## config.mk

```make
export PLATFORM = ihp-sg13g2
export DESIGN_NAME = hazard_controller
export DESIGN_NICKNAME = d
export VERILOG_FILES = /design/src/rtl/misc_pipe_pkg.sv /design/src/rtl/haz_match.sv /design/src/rtl/hazard_controller.sv
export SDC_FILE = /design/constraint.sdc
export NUM_CORES = 1
export LEC_CHECK = 0
export ABC_AREA = 1
export BUFFER_PORTS_ARGS = -buffer_cell sg13g2_buf_2
export CORE_MARGIN = 24
export CORE_UTILIZATION = 45
export CTS_BUF_LIST = sg13g2_buf_2
export CTS_CLUSTER_SIZE = 5
export DETAILED_ROUTE_END_ITERATION = 8
export GPL_TIMING_DRIVEN = 0
export PLACE_DENSITY = 0.64
export SLEW_MARGIN = 20
export SYNTH_ARGS = -nofsm -noshare
export SYNTH_HDL_FRONTEND = slang
export SYNTH_SLANG_ARGS = --single-unit
```

## constraint.sdc

```tcl
create_clock -name clk -period 1.3 [get_ports clk]
set_clock_uncertainty 0.05 [all_clocks]
set_input_delay 0 -clock clk [delete_from_list [all_inputs] [get_ports clk]]
set_output_delay 0 -clock clk [all_outputs]
set_load 0.02 [all_outputs]
```

## src/rtl/misc_pipe_pkg.sv

```systemverilog
// Shared types for the five-stage core's hazard logic: forward-select codes,
// the per-stage destination shadow slot and the hazard controller state.
package misc_pipe_pkg;

    localparam int SLOT_RD_W = 16;

    localparam logic [1:0] FWD_MEM = 2'b00;
    localparam logic [1:0] FWD_WB  = 2'b01;
    localparam logic [1:0] FWD_RF  = 2'b10;
    localparam logic       FWD3_WB = 1'b0;
    localparam logic       FWD3_RF = 1'b1;

    typedef struct packed {
        logic                 valid;
        logic [SLOT_RD_W-1:0] rd;
        logic                 regwrite;
        logic                 memread;
    } pipeSlot_t;

    localparam pipeSlot_t SLOT_EMPTY = '0;

    typedef enum logic [1:0] {
        RUN,
        STALL,
        FREEZE
    } hazState_t;

endpackage

```

## src/rtl/haz_match.sv

```systemverilog
// Combinational source/slot comparator: flags a live producer of a source register.
// Zero latency, no flow control; register 0 never matches.
module haz_match
    import misc_pipe_pkg::*;
#(
    parameter int REG_W = SLOT_RD_W
)
(
    input  logic             slotValid,
    input  logic [REG_W-1:0] slotRd,
    input  logic             slotWrite,
    input  logic [REG_W-1:0] src,
    input  logic             srcUse,
    output logic             hit
);

    assign hit = slotValid && slotWrite && srcUse && (slotRd == src) && (src != '0);

endmodule

```

## src/rtl/hazard_controller.sv

```systemverilog
// Hazard controller: registered EX forward selects, combinational stall/bubble/flush/freeze.
// Forwarding network is present only with HAZ_FWD_EN defined; otherwise every RAW dependence stalls.
module hazard_controller
    import misc_pipe_pkg::*;
#(
    parameter int REG_W = 16
)
(
    input  logic             clk,
    input  logic             reset,
    input  logic             id_valid,
    input  logic [REG_W-1:0] id_rs1,
    input  logic [REG_W-1:0] id_rs2,
    input  logic [REG_W-1:0] id_rs3,
    input  logic             id_use1,
    input  logic             id_use2,
    input  logic             id_use3,
    input  logic [REG_W-1:0] id_rd,
    input  logic             id_regwrite,
    input  logic             id_memread,
    input  logic             ex_redirect,
    input  logic             mem_busy,
    output logic             stall_pc,
    output logic             bubble_idex,
    output logic             flush_ifid,
    output logic             freeze,
    output logic [1:0]       fwd1_sel,
    output logic [1:0]       fwd2_sel,
    output logic             fwd3_sel
);

    hazState_t state, nextState, heldState;
    pipeSlot_t exSlot, memSlot, decSlot;

    logic [SLOT_RD_W-1:0] srcIdx [3];
    logic [2:0]           srcUse;
    logic [2:0]           exHit;
    logic [2:0]           memHit;
    logic                 hazard;

    assign srcIdx[0] = SLOT_RD_W'(id_rs1);
    assign srcIdx[1] = SLOT_RD_W'(id_rs2);
    assign srcIdx[2] = SLOT_RD_W'(id_rs3);
    assign srcUse    = {id_use3, id_use2, id_use1} & {3{id_valid}};

    assign decSlot.valid    = id_valid;
    assign decSlot.rd       = SLOT_RD_W'(id_rd);
    assign decSlot.regwrite = id_regwrite;
    assign decSlot.memread  = id_memread;

    for (genvar g = 0; g < 3; g++) begin : gMatch
        haz_match #(.REG_W(SLOT_RD_W)) uExMatch (
            .slotValid (exSlot.valid),
            .slotRd    (exSlot.rd),
            .slotWrite (exSlot.regwrite),
            .src       (srcIdx[g]),
            .srcUse    (srcUse[g]),
            .hit       (exHit[g])
        );
        haz_match #(.REG_W(SLOT_RD_W)) uMemMatch (
            .slotValid (memSlot.valid),
            .slotRd    (memSlot.rd),
            .slotWrite (memSlot.regwrite),
            .src       (srcIdx[g]),
            .srcUse    (srcUse[g]),
            .hit       (memHit[g])
        );
    end

`ifdef HAZ_FWD_EN
    // Store data can only be forwarded from WB, so any EX producer of rs3 costs a cycle.
    assign hazard = ((exHit[0] || exHit[1]) && exSlot.memread) || exHit[2];
`else
    assign hazard = |(exHit | memHit);
`endif

    always_ff @(posedge clk or negedge reset) begin
        if (!reset) begin
            state     <= RUN;
            heldState <= RUN;
        end else begin
            state <= nextState;
            if (mem_busy && state != FREEZE) begin
                heldState <= state;
            end
        end
    end

    always_comb begin
        nextState = state;
        case (state)
            RUN:     if (hazard)  nextState = STALL;
            STALL:   if (!hazard) nextState = RUN;
            FREEZE:  nextState = heldState;
            default: nextState = RUN;
        endcase
        if (ex_redirect) nextState = RUN;
        if (mem_busy)    nextState = FREEZE;
    end

    // Gated by reset so every control drops the instant reset asserts.
    always_comb begin
        stall_pc    = 1'b0;
        bubble_idex = 1'b0;
        flush_ifid  = 1'b0;
        freeze      = 1'b0;
        if (reset) begin
            if (mem_busy) begin
                freeze = 1'b1;
            end else if (ex_redirect) begin
                flush_ifid  = 1'b1;
                bubble_idex = 1'b1;
            end else if (hazard) begin
                stall_pc    = 1'b1;
                bubble_idex = 1'b1;
            end
        end
    end

    // The WB stage is not shadowed: the write-through register file already returns its value.
    always_ff @(posedge clk or negedge reset) begin
        if (!reset) begin
            exSlot  <= SLOT_EMPTY;
            memSlot <= SLOT_EMPTY;
        end else if (!mem_busy) begin
            memSlot <= exSlot;
            exSlot  <= (bubble_idex || !id_valid) ? SLOT_EMPTY : decSlot;
        end
    end

`ifdef HAZ_FWD_EN
    logic [1:0] sel1Next, sel2Next;
    logic       sel3Next;

    always_comb begin
        sel1Next = FWD_RF;
        sel2Next = FWD_RF;
        if (exHit[0] && !exSlot.memread) sel1Next = FWD_MEM;
        else if (memHit[0])              sel1Next = FWD_WB;
        if (exHit[1] && !exSlot.memread) sel2Next = FWD_MEM;
        else if (memHit[1])              sel2Next = FWD_WB;
        sel3Next = memHit[2] ? FWD3_WB : FWD3_RF;
    end

    always_ff @(posedge clk or negedge reset) begin
        if (!reset) begin
            fwd1_sel <= FWD_RF;
            fwd2_sel <= FWD_RF;
            fwd3_sel <= FWD3_RF;
        end else if (!mem_busy && !bubble_idex) begin
            fwd1_sel <= sel1Next;
            fwd2_sel <= sel2Next;
            fwd3_sel <= sel3Next;
        end
    end
`else
    assign fwd1_sel = FWD_RF;
    assign fwd2_sel = FWD_RF;
    assign fwd3_sel = FWD3_RF;
`endif

endmodule

```

After elaboration in Yosys (flattened, before gate mapping)

Cells that the tools add are included.

RAM bits: 0
Memories kept: 0
Input bits: 74
Bits in latches: 0
Memory bits (read-only): 0
Output and inout port bits: 9
Word-level logic and storage cells: 53
Register bits: 36

Shift operators: 0
Reduce and logical (&&, ||, !) cells: 26
Eq/ne operators: 6
$add $sub $neg: 0
Multipliers: 0
Divide/modulo/power cells: 0
Mux-type cells: 13
Bitwise gates (word level): 2
Order comparisons: 0

Operators with widths:

| operator             | count |
|---|---|
| 16-bit equality test | 6 |
| 16-bit nonzero test  | 3 |
| 1-bit logical AND    | 20 |
| 19-bit two-way mux   | 1 |
| 1-bit two-way mux    | 12 |
| 3-bit bitwise AND    | 1 |
| 3-bit OR             | 1 |
| 3-bit OR reduction   | 1 |
| 1-bit logical NOT    | 1 |
| 1-bit logical OR     | 1 |

Longest topological paths before layout

Gate-level depths: netlist (run 1).

Depth after elaboration: 12
Mapped depth: 15

Modules after synthesis

Synthesis (run 1) repeated with hierarchy kept, for this count alone.

Cells, all modules: 506
Area, all modules: 6332.3 µm²

By module, submodules not included:

| module            | area an instance (µm²) | instances | sequential area each (µm²) | cells each |
|---|---|---|---|---|
| haz_match         | 564.3                  | 6         | 0.0                        | 60 |
| hazard_controller | 2946.6                 | 1         | 1763.6                     | 146 |

Worst setup path before layout (run 1)

No wires, ideal clock.

Path kind: register to register
From: register exSlot[17] (netlist bit)
To: register exSlot[18] (netlist bit)
Required time: 1.128 ns
Cell stages (with the launch flop): 15
Arrival time: 0.959 ns
Setup time: 0.122 ns
Path slack: 0.169 ns
Path through: dfrbpq_1 > buf_8 > xnor2_1 > nand2_1 > nor2_2 > nand2_2 > nor2b_2 > nand2_2 > nand2_1 > nand2_1 > nand3_1 > nand2_2 > buf_8 > nand3_1 > o21ai_1

Cells in the longest elaborated chain, start to end: 11
Elaborated cells on any way between the ends: 17

RTL lines:

| element                         | RTL line                 | RTL |
|---|---|---|
| start: declaration              | hazard_controller.sv:33  | `pipeSlot_t exSlot, memSlot, decSlot;` |
| start signal: assignment        | hazard_controller.sv:127 | `exSlot <= (bubble_idex \|\| !id_valid) ? SLOT_EMPTY : decSlot;` |
| 16-bit equality test            | haz_match.sv:17          | `assign hit = slotValid && slotWrite && srcUse && (slotRd == src) && (src != '0);` |
| 1-bit logical AND (2 in series) | haz_match.sv:17          |  |
| 3-bit OR *                      | hazard_controller.sv:74  | `assign hazard = \|(exHit \| memHit);` |
| 3-bit OR reduction *            | hazard_controller.sv:74  |  |
| 1-bit two-way mux *             | hazard_controller.sv:113 | `end else if (hazard) begin` |
| 1-bit two-way mux *             | hazard_controller.sv:110 | `end else if (ex_redirect) begin` |
| 1-bit two-way mux *             | hazard_controller.sv:108 | `if (mem_busy) begin` |
| 1-bit two-way mux *             | hazard_controller.sv:107 | `if (reset) begin` |
| 1-bit logical OR *              | hazard_controller.sv:127 |  |
| 19-bit two-way mux *            | hazard_controller.sv:127 |  |

Mark *: on every way between the ends. The rest lies on a longest branch, timed or not.
A chain may end at the register's enable or synchronous reset.

Final worst setup path (run 1)

From: register memSlot[4] (netlist bit)
To: register exSlot[3] (netlist bit)

Cells in the longest elaborated chain, start to end: 11
Elaborated cells on any way between the ends: 17

RTL lines:

| element                         | RTL line                 | RTL |
|---|---|---|
| start: declaration              | hazard_controller.sv:33  |  |
| start signal: assignment        | hazard_controller.sv:126 | `memSlot <= exSlot;` |
| 16-bit equality test            | haz_match.sv:17          |  |
| 1-bit logical AND (2 in series) | haz_match.sv:17          |  |
| 3-bit OR *                      | hazard_controller.sv:74  |  |
| 3-bit OR reduction *            | hazard_controller.sv:74  |  |
| 1-bit two-way mux *             | hazard_controller.sv:113 |  |
| 1-bit two-way mux *             | hazard_controller.sv:110 |  |
| 1-bit two-way mux *             | hazard_controller.sv:108 |  |
| 1-bit two-way mux *             | hazard_controller.sv:107 |  |
| 1-bit logical OR *              | hazard_controller.sv:127 |  |
| 19-bit two-way mux *            | hazard_controller.sv:127 |  |

Marks and branches as above.

==> impl_metrics.tcl, run 1 <==
set metrics [dict create \
    status "complete, but fails checks" \
    areaGrowthSynthToFinish_pct 29.9 \
    crit_type "register to register" \
    synth_compound_area_share_pct 8.09 \
    min_path_type "input port to async pin" \
    drv_fanout 0 \
    final.setup.worst_slack_ps -295 \
    r2r_end "exSlot[3]$_DFFE_PN0N_" \
    root_buffer "buf_2" \
    coreArea_mm2 0.0132 \
    fin_crit_ps 1600 \
    vdd_drop_max_uv 6550 \
    place_congestion 0.533 \
    finalHoldViolations 0 \
    netlist_instances 522 \
    fp.dieH_um 164 \
    max_freq_mhz 627 \
    grt_use_total_pct 9.22 \
    arrival_ps 1680 \
    fillerInstances 769 \
    ios 83 \
    maxCapViolCount 0 \
    relSlewSlack_pct 88.6 \
    synth.area.mux_share_pct 0.299 \
    syn_area_per_cell_um2 11.6 \
    die_w_um 164 \
    period_share_pct 123 \
    initialDrtViolationCount 249 \
    via_count 3805 \
    grt_pass1_wl_mm 26.9 \
    port_buffers 76 \
    fin_cells 680 \
    timing.hold.ws_ps 73.1 \
    overflow 0 \
    vias_per_cell 5.60 \
    rsz0062_at_grt "yes" \
    post-place-ws_ps -327 \
    numCtsBuffers 9 \
    yosys_warnings 1 \
    cts_max_path_buffers 2 \
    finalWirelength_mm 18.5 \
    violations "setup timing" \
    die_area_mm2 0.0270 \
    maxSlewViolCount 0 \
    utilization_pct 59.9 \
    grt_max_degree 9 \
    power_density_mw_per_mm2 366 \
    diodes 0 \
    h-tree-depth 3 \
    wire_per_inst_um 27.2 \
    yosys.cell_types.count 26 \
    dp_cells 620 \
    synth_simple_gate_area_share_pct 41.1 \
    ant_nets 0 \
    layout-drive-gt1-share_pct 31.2 \
    cts_tree "built" \
    num_tap_cells 0 \
    start_util_pct 46.1 \
    dp_hpwl_mm 14.8 \
    ys_seq_elements 36 \
    path_max_fanout 6 \
    cts.sinks 36 \
    reg2regPathDepth 18 \
    clk_pin_slew_ps 70 \
    clock_latency_ps 260 \
    drcViolationCount 0 \
    ys_seq_area_share_pct 29.0 \
    worst_ep_required_time_ps 1380 \
    first_pass_iters 5 \
    synth_area_leaders "dfrbpq_1 29%, nand2_1 19%, nor2_1 8.0%, o21ai_1 7.5%, xor2_1 6.4%" \
    synth_comb_area_leader "simple AND/OR/NAND/NOR gates" \
    rows 30 \
    netlist.area_leader.share_pct 29.0 \
    regToRegSetupSlack_ps -300 \
    final-setup-viol-count 20 \
    synthXorXnorAreaFrac_pct 7.88 \
    worstMarginPinSlew_ps 286 \
    netlist_area_mm2 0.00608 \
    end_kind "register" \
    synth_largest_area_cell "dfrbpq_1" \
    setup-tns-final_ps -4170 \
    r2r-start "memSlot[4]$_DFFE_PN0N_" \
    fin_nets 752 \
    grt_pass1_vias 3780 \
    leakage_nw 375 \
    antenna_found_initial 0 \
    start_kind "register" \
]
logic make-up after synthesis:
kind of cell	count (synthesis)
simple gates	309
flops	36
other cells	2
mux	1
xor+xnor	33
compound gates	54
buf+inv	87
what timing repair did:
item,4_1_cts,5_1_grt
cloned,0,0
setup endpoints to repair,20,21
gates resized for setup,49,32
endpoints found under the hold margin,19,0
pin swaps,11,20
setup buffers,25,7
hold buffers,18,0
layout by cell type (no fill, tap or decap):
cell type      instances
tiehi                  3
o21ai_1               50
buf_2                 87
dfrbpq_1              10
inv_1                 41
dlygate4sd3_1         18
buf_8                 18
nand2_2               26
inv_2                 18
a22oi_1                1
nor3_1                 8
nand2b_1               6
xor2_1                27
nand4_1               20
dfrbpq_2              26
nor2b_2                2
buf_4                  4
nor4_1                12
nor2b_1                8
buf_1                 47
buf_16                 3
inv_4                  6
xnor2_1                6
nor2_2                22
nand3_1                6
nor2_1                54
mux2_1                 1
a21oi_1                3
tielo                  2
nand2_1              145
critical path, cell delays in order (launching register included):
cell and delay, ps:
dfrbpq_2 270, inv_2 50, nor2_2 60, nor2_2 40
nand2_2 40, nor2_2 30, nand2_1 40, nor2b_1 30
nand2_1 40, nand2_2 60, nand2_2 40, nand3_1 150
nand2_2 70, buf_8 80, buf_16 60, buf_1 100
buf_16 90, nand4_1 110, nand2_1 50
where the power goes:
| part | switching, W | internal, W |
|---|---|---|
| clock | 0.000269 | 0.000146 |
| sequential | 0.0000773 | 0.00162 |
| combinational | 0.000414 | 0.000362 |
| total | 0.000760 | 0.00213 |
final cells by class:
type	count	area, µm²	share of cell area [%]
inverter	61	397	5.03
clock buffer	9	81.6	1.03
clock inverter	4	21.8	0.276
sequential	36	1810	22.9
buffer	25	401	5.08
tie	5	36.3	0.460
timing repair buffer	143	1560	19.8
multi-input combinational	397	3580	45.4
layer usage:
metal   track usage, %  up-vias  routed length, µm
Metal1               -     1968                  -
Metal2            21.9     1708               9030
Metal3            15.6      129               8700
Metal4               0        0                741
Metal5               0        -                  0
registers in the layout, indices dropped and copies added, names as in the netlist:
signal   count
exSlot      18
memSlot     18
per-stage QoR:
stage	power, W	cell area, µm²
finish	0.00289	7890
global route	0.00303	7890
CTS	0.00286	7700
detailed placement	0.00237	6930
global placement	0.00235	6790
floorplan	0.00209	6100
worst max path at each step:
stage,startpoint,endpoint,slack (ps),cells past startpoint
after floorplan,exSlot[17]$_DFFE_PN0N_,exSlot[18]$_DFFE_PN0N_,170,14
after global placement,exSlot[13]$_DFFE_PN0N_,exSlot[17]$_DFFE_PN0N_,-170,14
after detailed placement,exSlot[13]$_DFFE_PN0N_,exSlot[17]$_DFFE_PN0N_,-330,15
after CTS,exSlot[9]$_DFFE_PN0N_,stall_pc,-290,14
after global routing,exSlot[16]$_DFFE_PN0N_,stall_pc,-400,15
final,memSlot[4]$_DFFE_PN0N_,exSlot[3]$_DFFE_PN0N_,-300,18
cells in the mapped netlist:
cell	number
nand3_1	6
dfrbpq_1	36
inv_2	16
xor2_1	27
tielo	1
nor2b_2	2
nor2b_1	8
tiehi	1
nand4_1	20
o21ai_1	50
buf_1	11
xnor2_1	6
inv_4	5
nand2b_1	6
a22oi_1	1
buf_8	14
nor3_1	8
nor4_1	12
mux2_1	1
nor2_2	9
nand2_2	12
a21oi_1	3
nand2_1	159
buf_4	1
nor2_1	67
inv_1	40
Note: power is estimated with default switching activity, not from simulation.
==> run 2: changes to the inputs <==
--- a/config.mk
+++ b/config.mk
@@ -13,7 +13,7 @@
 export CTS_CLUSTER_SIZE = 5
 export DETAILED_ROUTE_END_ITERATION = 8
 export GPL_TIMING_DRIVEN = 0
-export PLACE_DENSITY = 0.64
+export PLACE_DENSITY_LB_ADDON = 0.3
 export SLEW_MARGIN = 20
 export SYNTH_ARGS = -nofsm -noshare
 export SYNTH_HDL_FRONTEND = slang
==> run 2 against run 1 <==
Against the previous run: the flow still finishes with violations (setup timing); non-clock buffer count increased by 4; register-to-register slack got worse by 20 ps; first-iteration DRC count increased by 22%; global-route usage decreased by 0.082 points; combinational power decreased by 0.6%; cell count increased by 0.59%; die area unchanged; worst hold slack got worse by 7.7 ps; power increased by 0.19%; critical path depth unchanged; sequential cell count unchanged; maximum frequency decreased by 1.1%.
==> impl_metrics.tcl, run 2 (same netlist as run 1, synthesis figures left out) <==
set metrics [dict create \
    status "complete, but fails checks" \
    violations "setup timing" \
    drcViolationCount 0 \
    rows 30 \
    overflow 0 \
    arrival_ps 1710 \
    worst_ep_required_time_ps 1390 \
    path_max_fanout 6 \
    relSlewSlack_pct 89.5 \
    utilization_pct 59.8 \
    setup-tns-final_ps -4280 \
    fin_nets 756 \
    largestRegisters "exSlot x18, memSlot x18" \
    num_tap_cells 0 \
    ios 83 \
    final_common_cell "nand2_1" \
    root_buffer "buf_2" \
    regArea_mm2 0.00181 \
    die_area_mm2 0.0270 \
    clk_pin_slew_ps 60 \
    via_count 3941 \
    dp_hpwl_mm 14.7 \
    grt_use_total_pct 9.14 \
    ant_nets 0 \
    antenna_found_initial 0 \
    worstMarginPinSlew_ps 264 \
    end_kind "register" \
    fin_cells 684 \
    place_congestion 0.531 \
    grt_pass1_wl_mm 26.9 \
    leakage_nw 373 \
    grt_max_degree 9 \
    min_path_type "input port to async pin" \
    wire_per_inst_um 26.5 \
    final.setup.worst_slack_ps -312 \
    period_share_pct 124 \
    layout-drive-gt1-share_pct 28.9 \
    final-setup-viol-count 20 \
    initialDrtViolationCount 304 \
    die_w_um 164 \
    numCtsBuffers 9 \
    fillerInstances 788 \
    final_cell_mix "151 x nand2_1, 88 x buf_2, 59 x nor2_1" \
    first_pass_iters 4 \
    grt_pass1_vias 3826 \
    finalHoldViolations 0 \
    power_density_mw_per_mm2 368 \
    clock_latency_ps 270 \
    cts_max_path_buffers 2 \
    finalWirelength_mm 18.1 \
    fp.dieH_um 164 \
    fin_crit_ps 1610 \
    start_kind "register" \
    cts_tree "built" \
    multi_input_area_mm2 0.00355 \
    vias_per_cell 5.76 \
    coreArea_mm2 0.0132 \
    port_buffers 76 \
    vdd_drop_max_uv 11300 \
    drv_fanout 0 \
    areaGrowthSynthToFinish_pct 29.7 \
    dp_cells 619 \
    rsz0062_at_grt "yes" \
    maxCapViolCount 0 \
    max_freq_mhz 620 \
    cts.sinks 36 \
    crit_type "register to register" \
    start_util_pct 46.1 \
    diodes 0 \
    h-tree-depth 3 \
    maxSlewViolCount 0 \
]
==> run 2: cell types whose count changed in the layout (fill, tap and decap cells not counted), moves of 2 or more <==
cell | before | now
dfrbpq_2 | 26 | 24
inv_4 | 6 | 9
dfrbpq_1 | 10 | 12
nand2_1 | 145 | 151
nand2_2 | 26 | 20
inv_2 | 18 | 14
nor2_2 | 22 | 17
buf_1 | 47 | 51
nor2_1 | 54 | 59
==> run 2: routing by layer <==
layer   up-vias  wire length, µm  GRT usage (%)
Metal1     1974                -              -
Metal2     1792             8660           21.8
Metal3      173             8390           15.3
Metal4        2             1040          0.170
Metal5        -               24              0
==> run 2: where the power goes <==
group | total, W | internal, W | switching (W)
registers | 0.00170 | 0.00162 | 0.0000803
clock network | 0.000425 | 0.000146 | 0.000279
logic | 0.000771 | 0.000362 | 0.000410
==> run 2: cell type report <==
cell class	count	area share, %
multi-input cells	397	45.1
clock inverters	4	0.276
clock buffers	9	1.04
repair buffers	147	20.0
flip-flops and latches	36	22.9
plain buffers	25	5.09
tie cells	5	0.460
inverters	61	5.16
==> run 2: worst paths after layout <==
kind | slack, ps | start | cells past startpoint | end
worst max-delay path | -310 | memSlot[4]$_DFFE_PN0N_ | 18 | exSlot[4]$_DFFE_PN0N_
worst min-delay path | 70 | reset | 2 | memSlot[14]$_DFFE_PN0N_
worst max register to register | -310 | memSlot[4]$_DFFE_PN0N_ | 18 | exSlot[4]$_DFFE_PN0N_
worst min register to register | 260 | memSlot[18]$_DFFE_PN0N_ | 2 | memSlot[18]$_DFFE_PN0N_
max in group asynchronous | 730 | reset | 3 | memSlot[2]$_DFFE_PN0N_
min in group clk | 70 | id_valid | 5 | exSlot[9]$_DFFE_PN0N_
==> run 2: per-stage QoR <==
stage / hold slack (ps) / setup WS [ps] / area, µm² / power (W)
after detailed placement: 122 / -288 / 6920 / 0.00237
final: 65.4 / -312 / 7880 / 0.00290
after global routing: 40.7 / -425 / 7880 / 0.00303
after floorplan: 8.47 / 169 / 6100 / 0.00209
after CTS: 60.5 / -251 / 7770 / 0.00286
after global placement: 121 / -112 / 6790 / 0.00234
==> run 2: repair_timing <==
action | 4_1_cts | 5_1_grt
endpoints found under the hold margin | 20 | 0
hold buffers | 19 | 0
gates resized for setup | 58 | 11
setup buffers | 24 | 13
pin swaps | 17 | 13
setup endpoints to repair | 21 | 21
==> run 2: critical path, cell delays in order (launching register included) <==
cell and delay (ps):
dfrbpq_2 240, buf_1 90, nand2b_1 40, nand2_1 50, nor2_1 70, nand2_1 70
nor2_1 70, nand3_1 120, nand2_2 50, nand2_2 40, nand3_1 70, nand2_2 70
buf_8 90, buf_16 70, buf_1 80, buf_8 80, buf_16 70, nand4_1 40
nand2_1 50
==> run 3: changes to the inputs <==
--- a/config.mk
+++ b/config.mk
@@ -14,6 +14,7 @@
 export DETAILED_ROUTE_END_ITERATION = 8
 export GPL_TIMING_DRIVEN = 0
 export PLACE_DENSITY_LB_ADDON = 0.3
+export REMOVE_ABC_BUFFERS = 1
 export SLEW_MARGIN = 20
 export SYNTH_ARGS = -nofsm -noshare
 export SYNTH_HDL_FRONTEND = slang
==> run 3 against run 2 <==
Against the previous run: the run still ends with setup timing unresolved; largest cell class unchanged; cell count is 2.9% lower; global-route usage is 0.49 points lower; worst setup slack worse by 1.0 ps; largest power group unchanged; critical path depth is 4 lower.
==> impl_metrics.tcl, run 3 (same netlist as run 1, synthesis figures left out) <==
set metrics [dict create \
    status "complete, but fails checks" \
    violations "setup timing" \
    min_path_type "input port to async pin" \
    maxSlewViolCount 0 \
    via_count 3762 \
    worstMarginPinSlew_ps 269 \
    final_area_mm2 0.00747 \
    final-setup-viol-count 20 \
    fillerInstances 786 \
    wl_metal3_mm 8.13 \
    power_density_mw_per_mm2 377 \
    ios 83 \
    areaGrowthSynthToFinish_pct 23.0 \
    cts.sinks 36 \
    num_tap_cells 0 \
    cts_tree "built" \
    finalHoldViolations 0 \
    final.setup.worst_slack_ps -313 \
    maxCapViolCount 0 \
    post-place-ws_ps -380 \
    vias_per_cell 5.67 \
    max_freq_mhz 620 \
    numCtsBuffers 9 \
    h-tree-depth 3 \
    end_kind "output port" \
    fin_nets 736 \
    finalWirelength_mm 17.2 \
    multi_input_area_mm2 0.00355 \
    wl_metal4_mm 1.17 \
    period_share_pct 124 \
    timing.hold.ws_ps 34.5 \
    grt_pass1_vias 3683 \
    first_pass_iters 4 \
    wl_metal2_mm 7.91 \
    port_buffers 76 \
    clock_latency_ps 270 \
    die_area_mm2 0.0270 \
    place_area_mm2 0.00655 \
    antenna_found_initial 0 \
    grt_use_total_pct 8.65 \
    clk_pin_slew_ps 60 \
    start_util_pct 46.1 \
    crit_type "register to output port" \
    worst_ep_required_time_ps 1250 \
    drv_fanout 0 \
    diodes 0 \
    cts_max_path_buffers 2 \
    fp.dieH_um 164 \
    coreArea_mm2 0.0132 \
    final_cell_mix "152 x nand2_1, 86 x buf_2, 59 x nor2_1" \
    relSlewSlack_pct 89.3 \
    fin_crit_ps 1610 \
    dp_hpwl_mm 13.9 \
    place_congestion 0.539 \
    vdd_drop_max_uv 5240 \
    largestRegisters "exSlot x18, memSlot x18" \
    path_max_fanout 4 \
    overflow 0 \
    grt_pass1_wl_mm 25.3 \
    grt_max_degree 9 \
    drcViolationCount 0 \
    initialDrtViolationCount 263 \
    layout-drive-gt1-share_pct 28.9 \
    leakage_nw 395 \
    ant_nets 0 \
    rsz0062_at_grt "yes" \
    root_buffer "buf_2" \
    final_common_cell "nand2_1" \
    regArea_mm2 0.00183 \
    die_w_um 164 \
    start_kind "register" \
    rows 30 \
    arrival_ps 1560 \
    wire_per_inst_um 25.9 \
]
-- run 3: changes by cell type in the layout (fill, tap and decap cells not counted), sizes merged --
cell / before / now
buf: 162 / 141
dlygate4sd3: 19 / 20
-- run 3: layer usage --
layer	GRT usage [%]	up-vias	part of all wire, %
Metal1	-	1930	-
Metal2	20.2	1675	46
Metal3	14.8	157	47
Metal4	0.289	0	6.8
Metal5	0	-	0
-- run 3: power by group --
group,switching [W],internal [W]
Clock,0.000271,0.000145
Combinational,0.000361,0.000309
Sequential,0.000102,0.00163
-- run 3: repair_timing --
action                                 in CTS  in global routing
pin swaps                                   9                 11
endpoints found under the hold margin      20                  2
setup buffers                              18                 16
setup endpoints to repair                  21                 20
hold buffers                               19                  1
gates resized for setup                    59                 15
-- run 3: path summary, 6_finish.rpt --
check	start	to	slack, ps	depth (start not counted)
worst max-delay path	memSlot[1]$_DFFE_PN0N_	stall_pc	-310	14
worst min-delay path	reset	memSlot[17]$_DFFE_PN0N_	30	2
worst max register to register	memSlot[16]$_DFFE_PN0N_	exSlot[10]$_DFFE_PN0N_	-290	15
worst min register to register	memSlot[18]$_DFFE_PN0N_	memSlot[18]$_DFFE_PN0N_	250	2
max in group asynchronous	reset	memSlot[18]$_DFFE_PN0N_	800	3
min in group clk	id_valid	exSlot[6]$_DFFE_PN0N_	80	5
-- run 3: area by class of cell --
type / instances / share of cell area, %
clock inverters: 4 / 0.291
multi-input cells: 397 / 47.5
inverters: 61 / 5.34
clock buffers: 9 / 1.09
repair buffers: 152 / 20.9
tie cells: 5 / 0.486
flip-flops and latches: 36 / 24.4
-- run 3: stage by stage --
step	TNS [ps]	std cells	total power [W]	util, %
after floorplan	0	499	0.00202	-
after global placement	-3280	575	0.00226	48.3
after detailed placement	-6260	601	0.00230	49.7
after CTS	-3150	649	0.00278	55.3
after global routing	-6730	664	0.00296	56.7
final	-4390	664	0.00282	56.7
-- run 3: worst max-delay path: stages (launching register included) --
cell      delay, ps
dfrbpq_2        200
nand2_2          70
inv_2            50
nand2_1          80
nor2_2          100
nand2_2          80
nor2_1           60
nand3_1          90
nand2_1          60
nand2_2          50
nand3_1          90
nand2_2         120
buf_8           110
nor2_2           60
buf_8            90
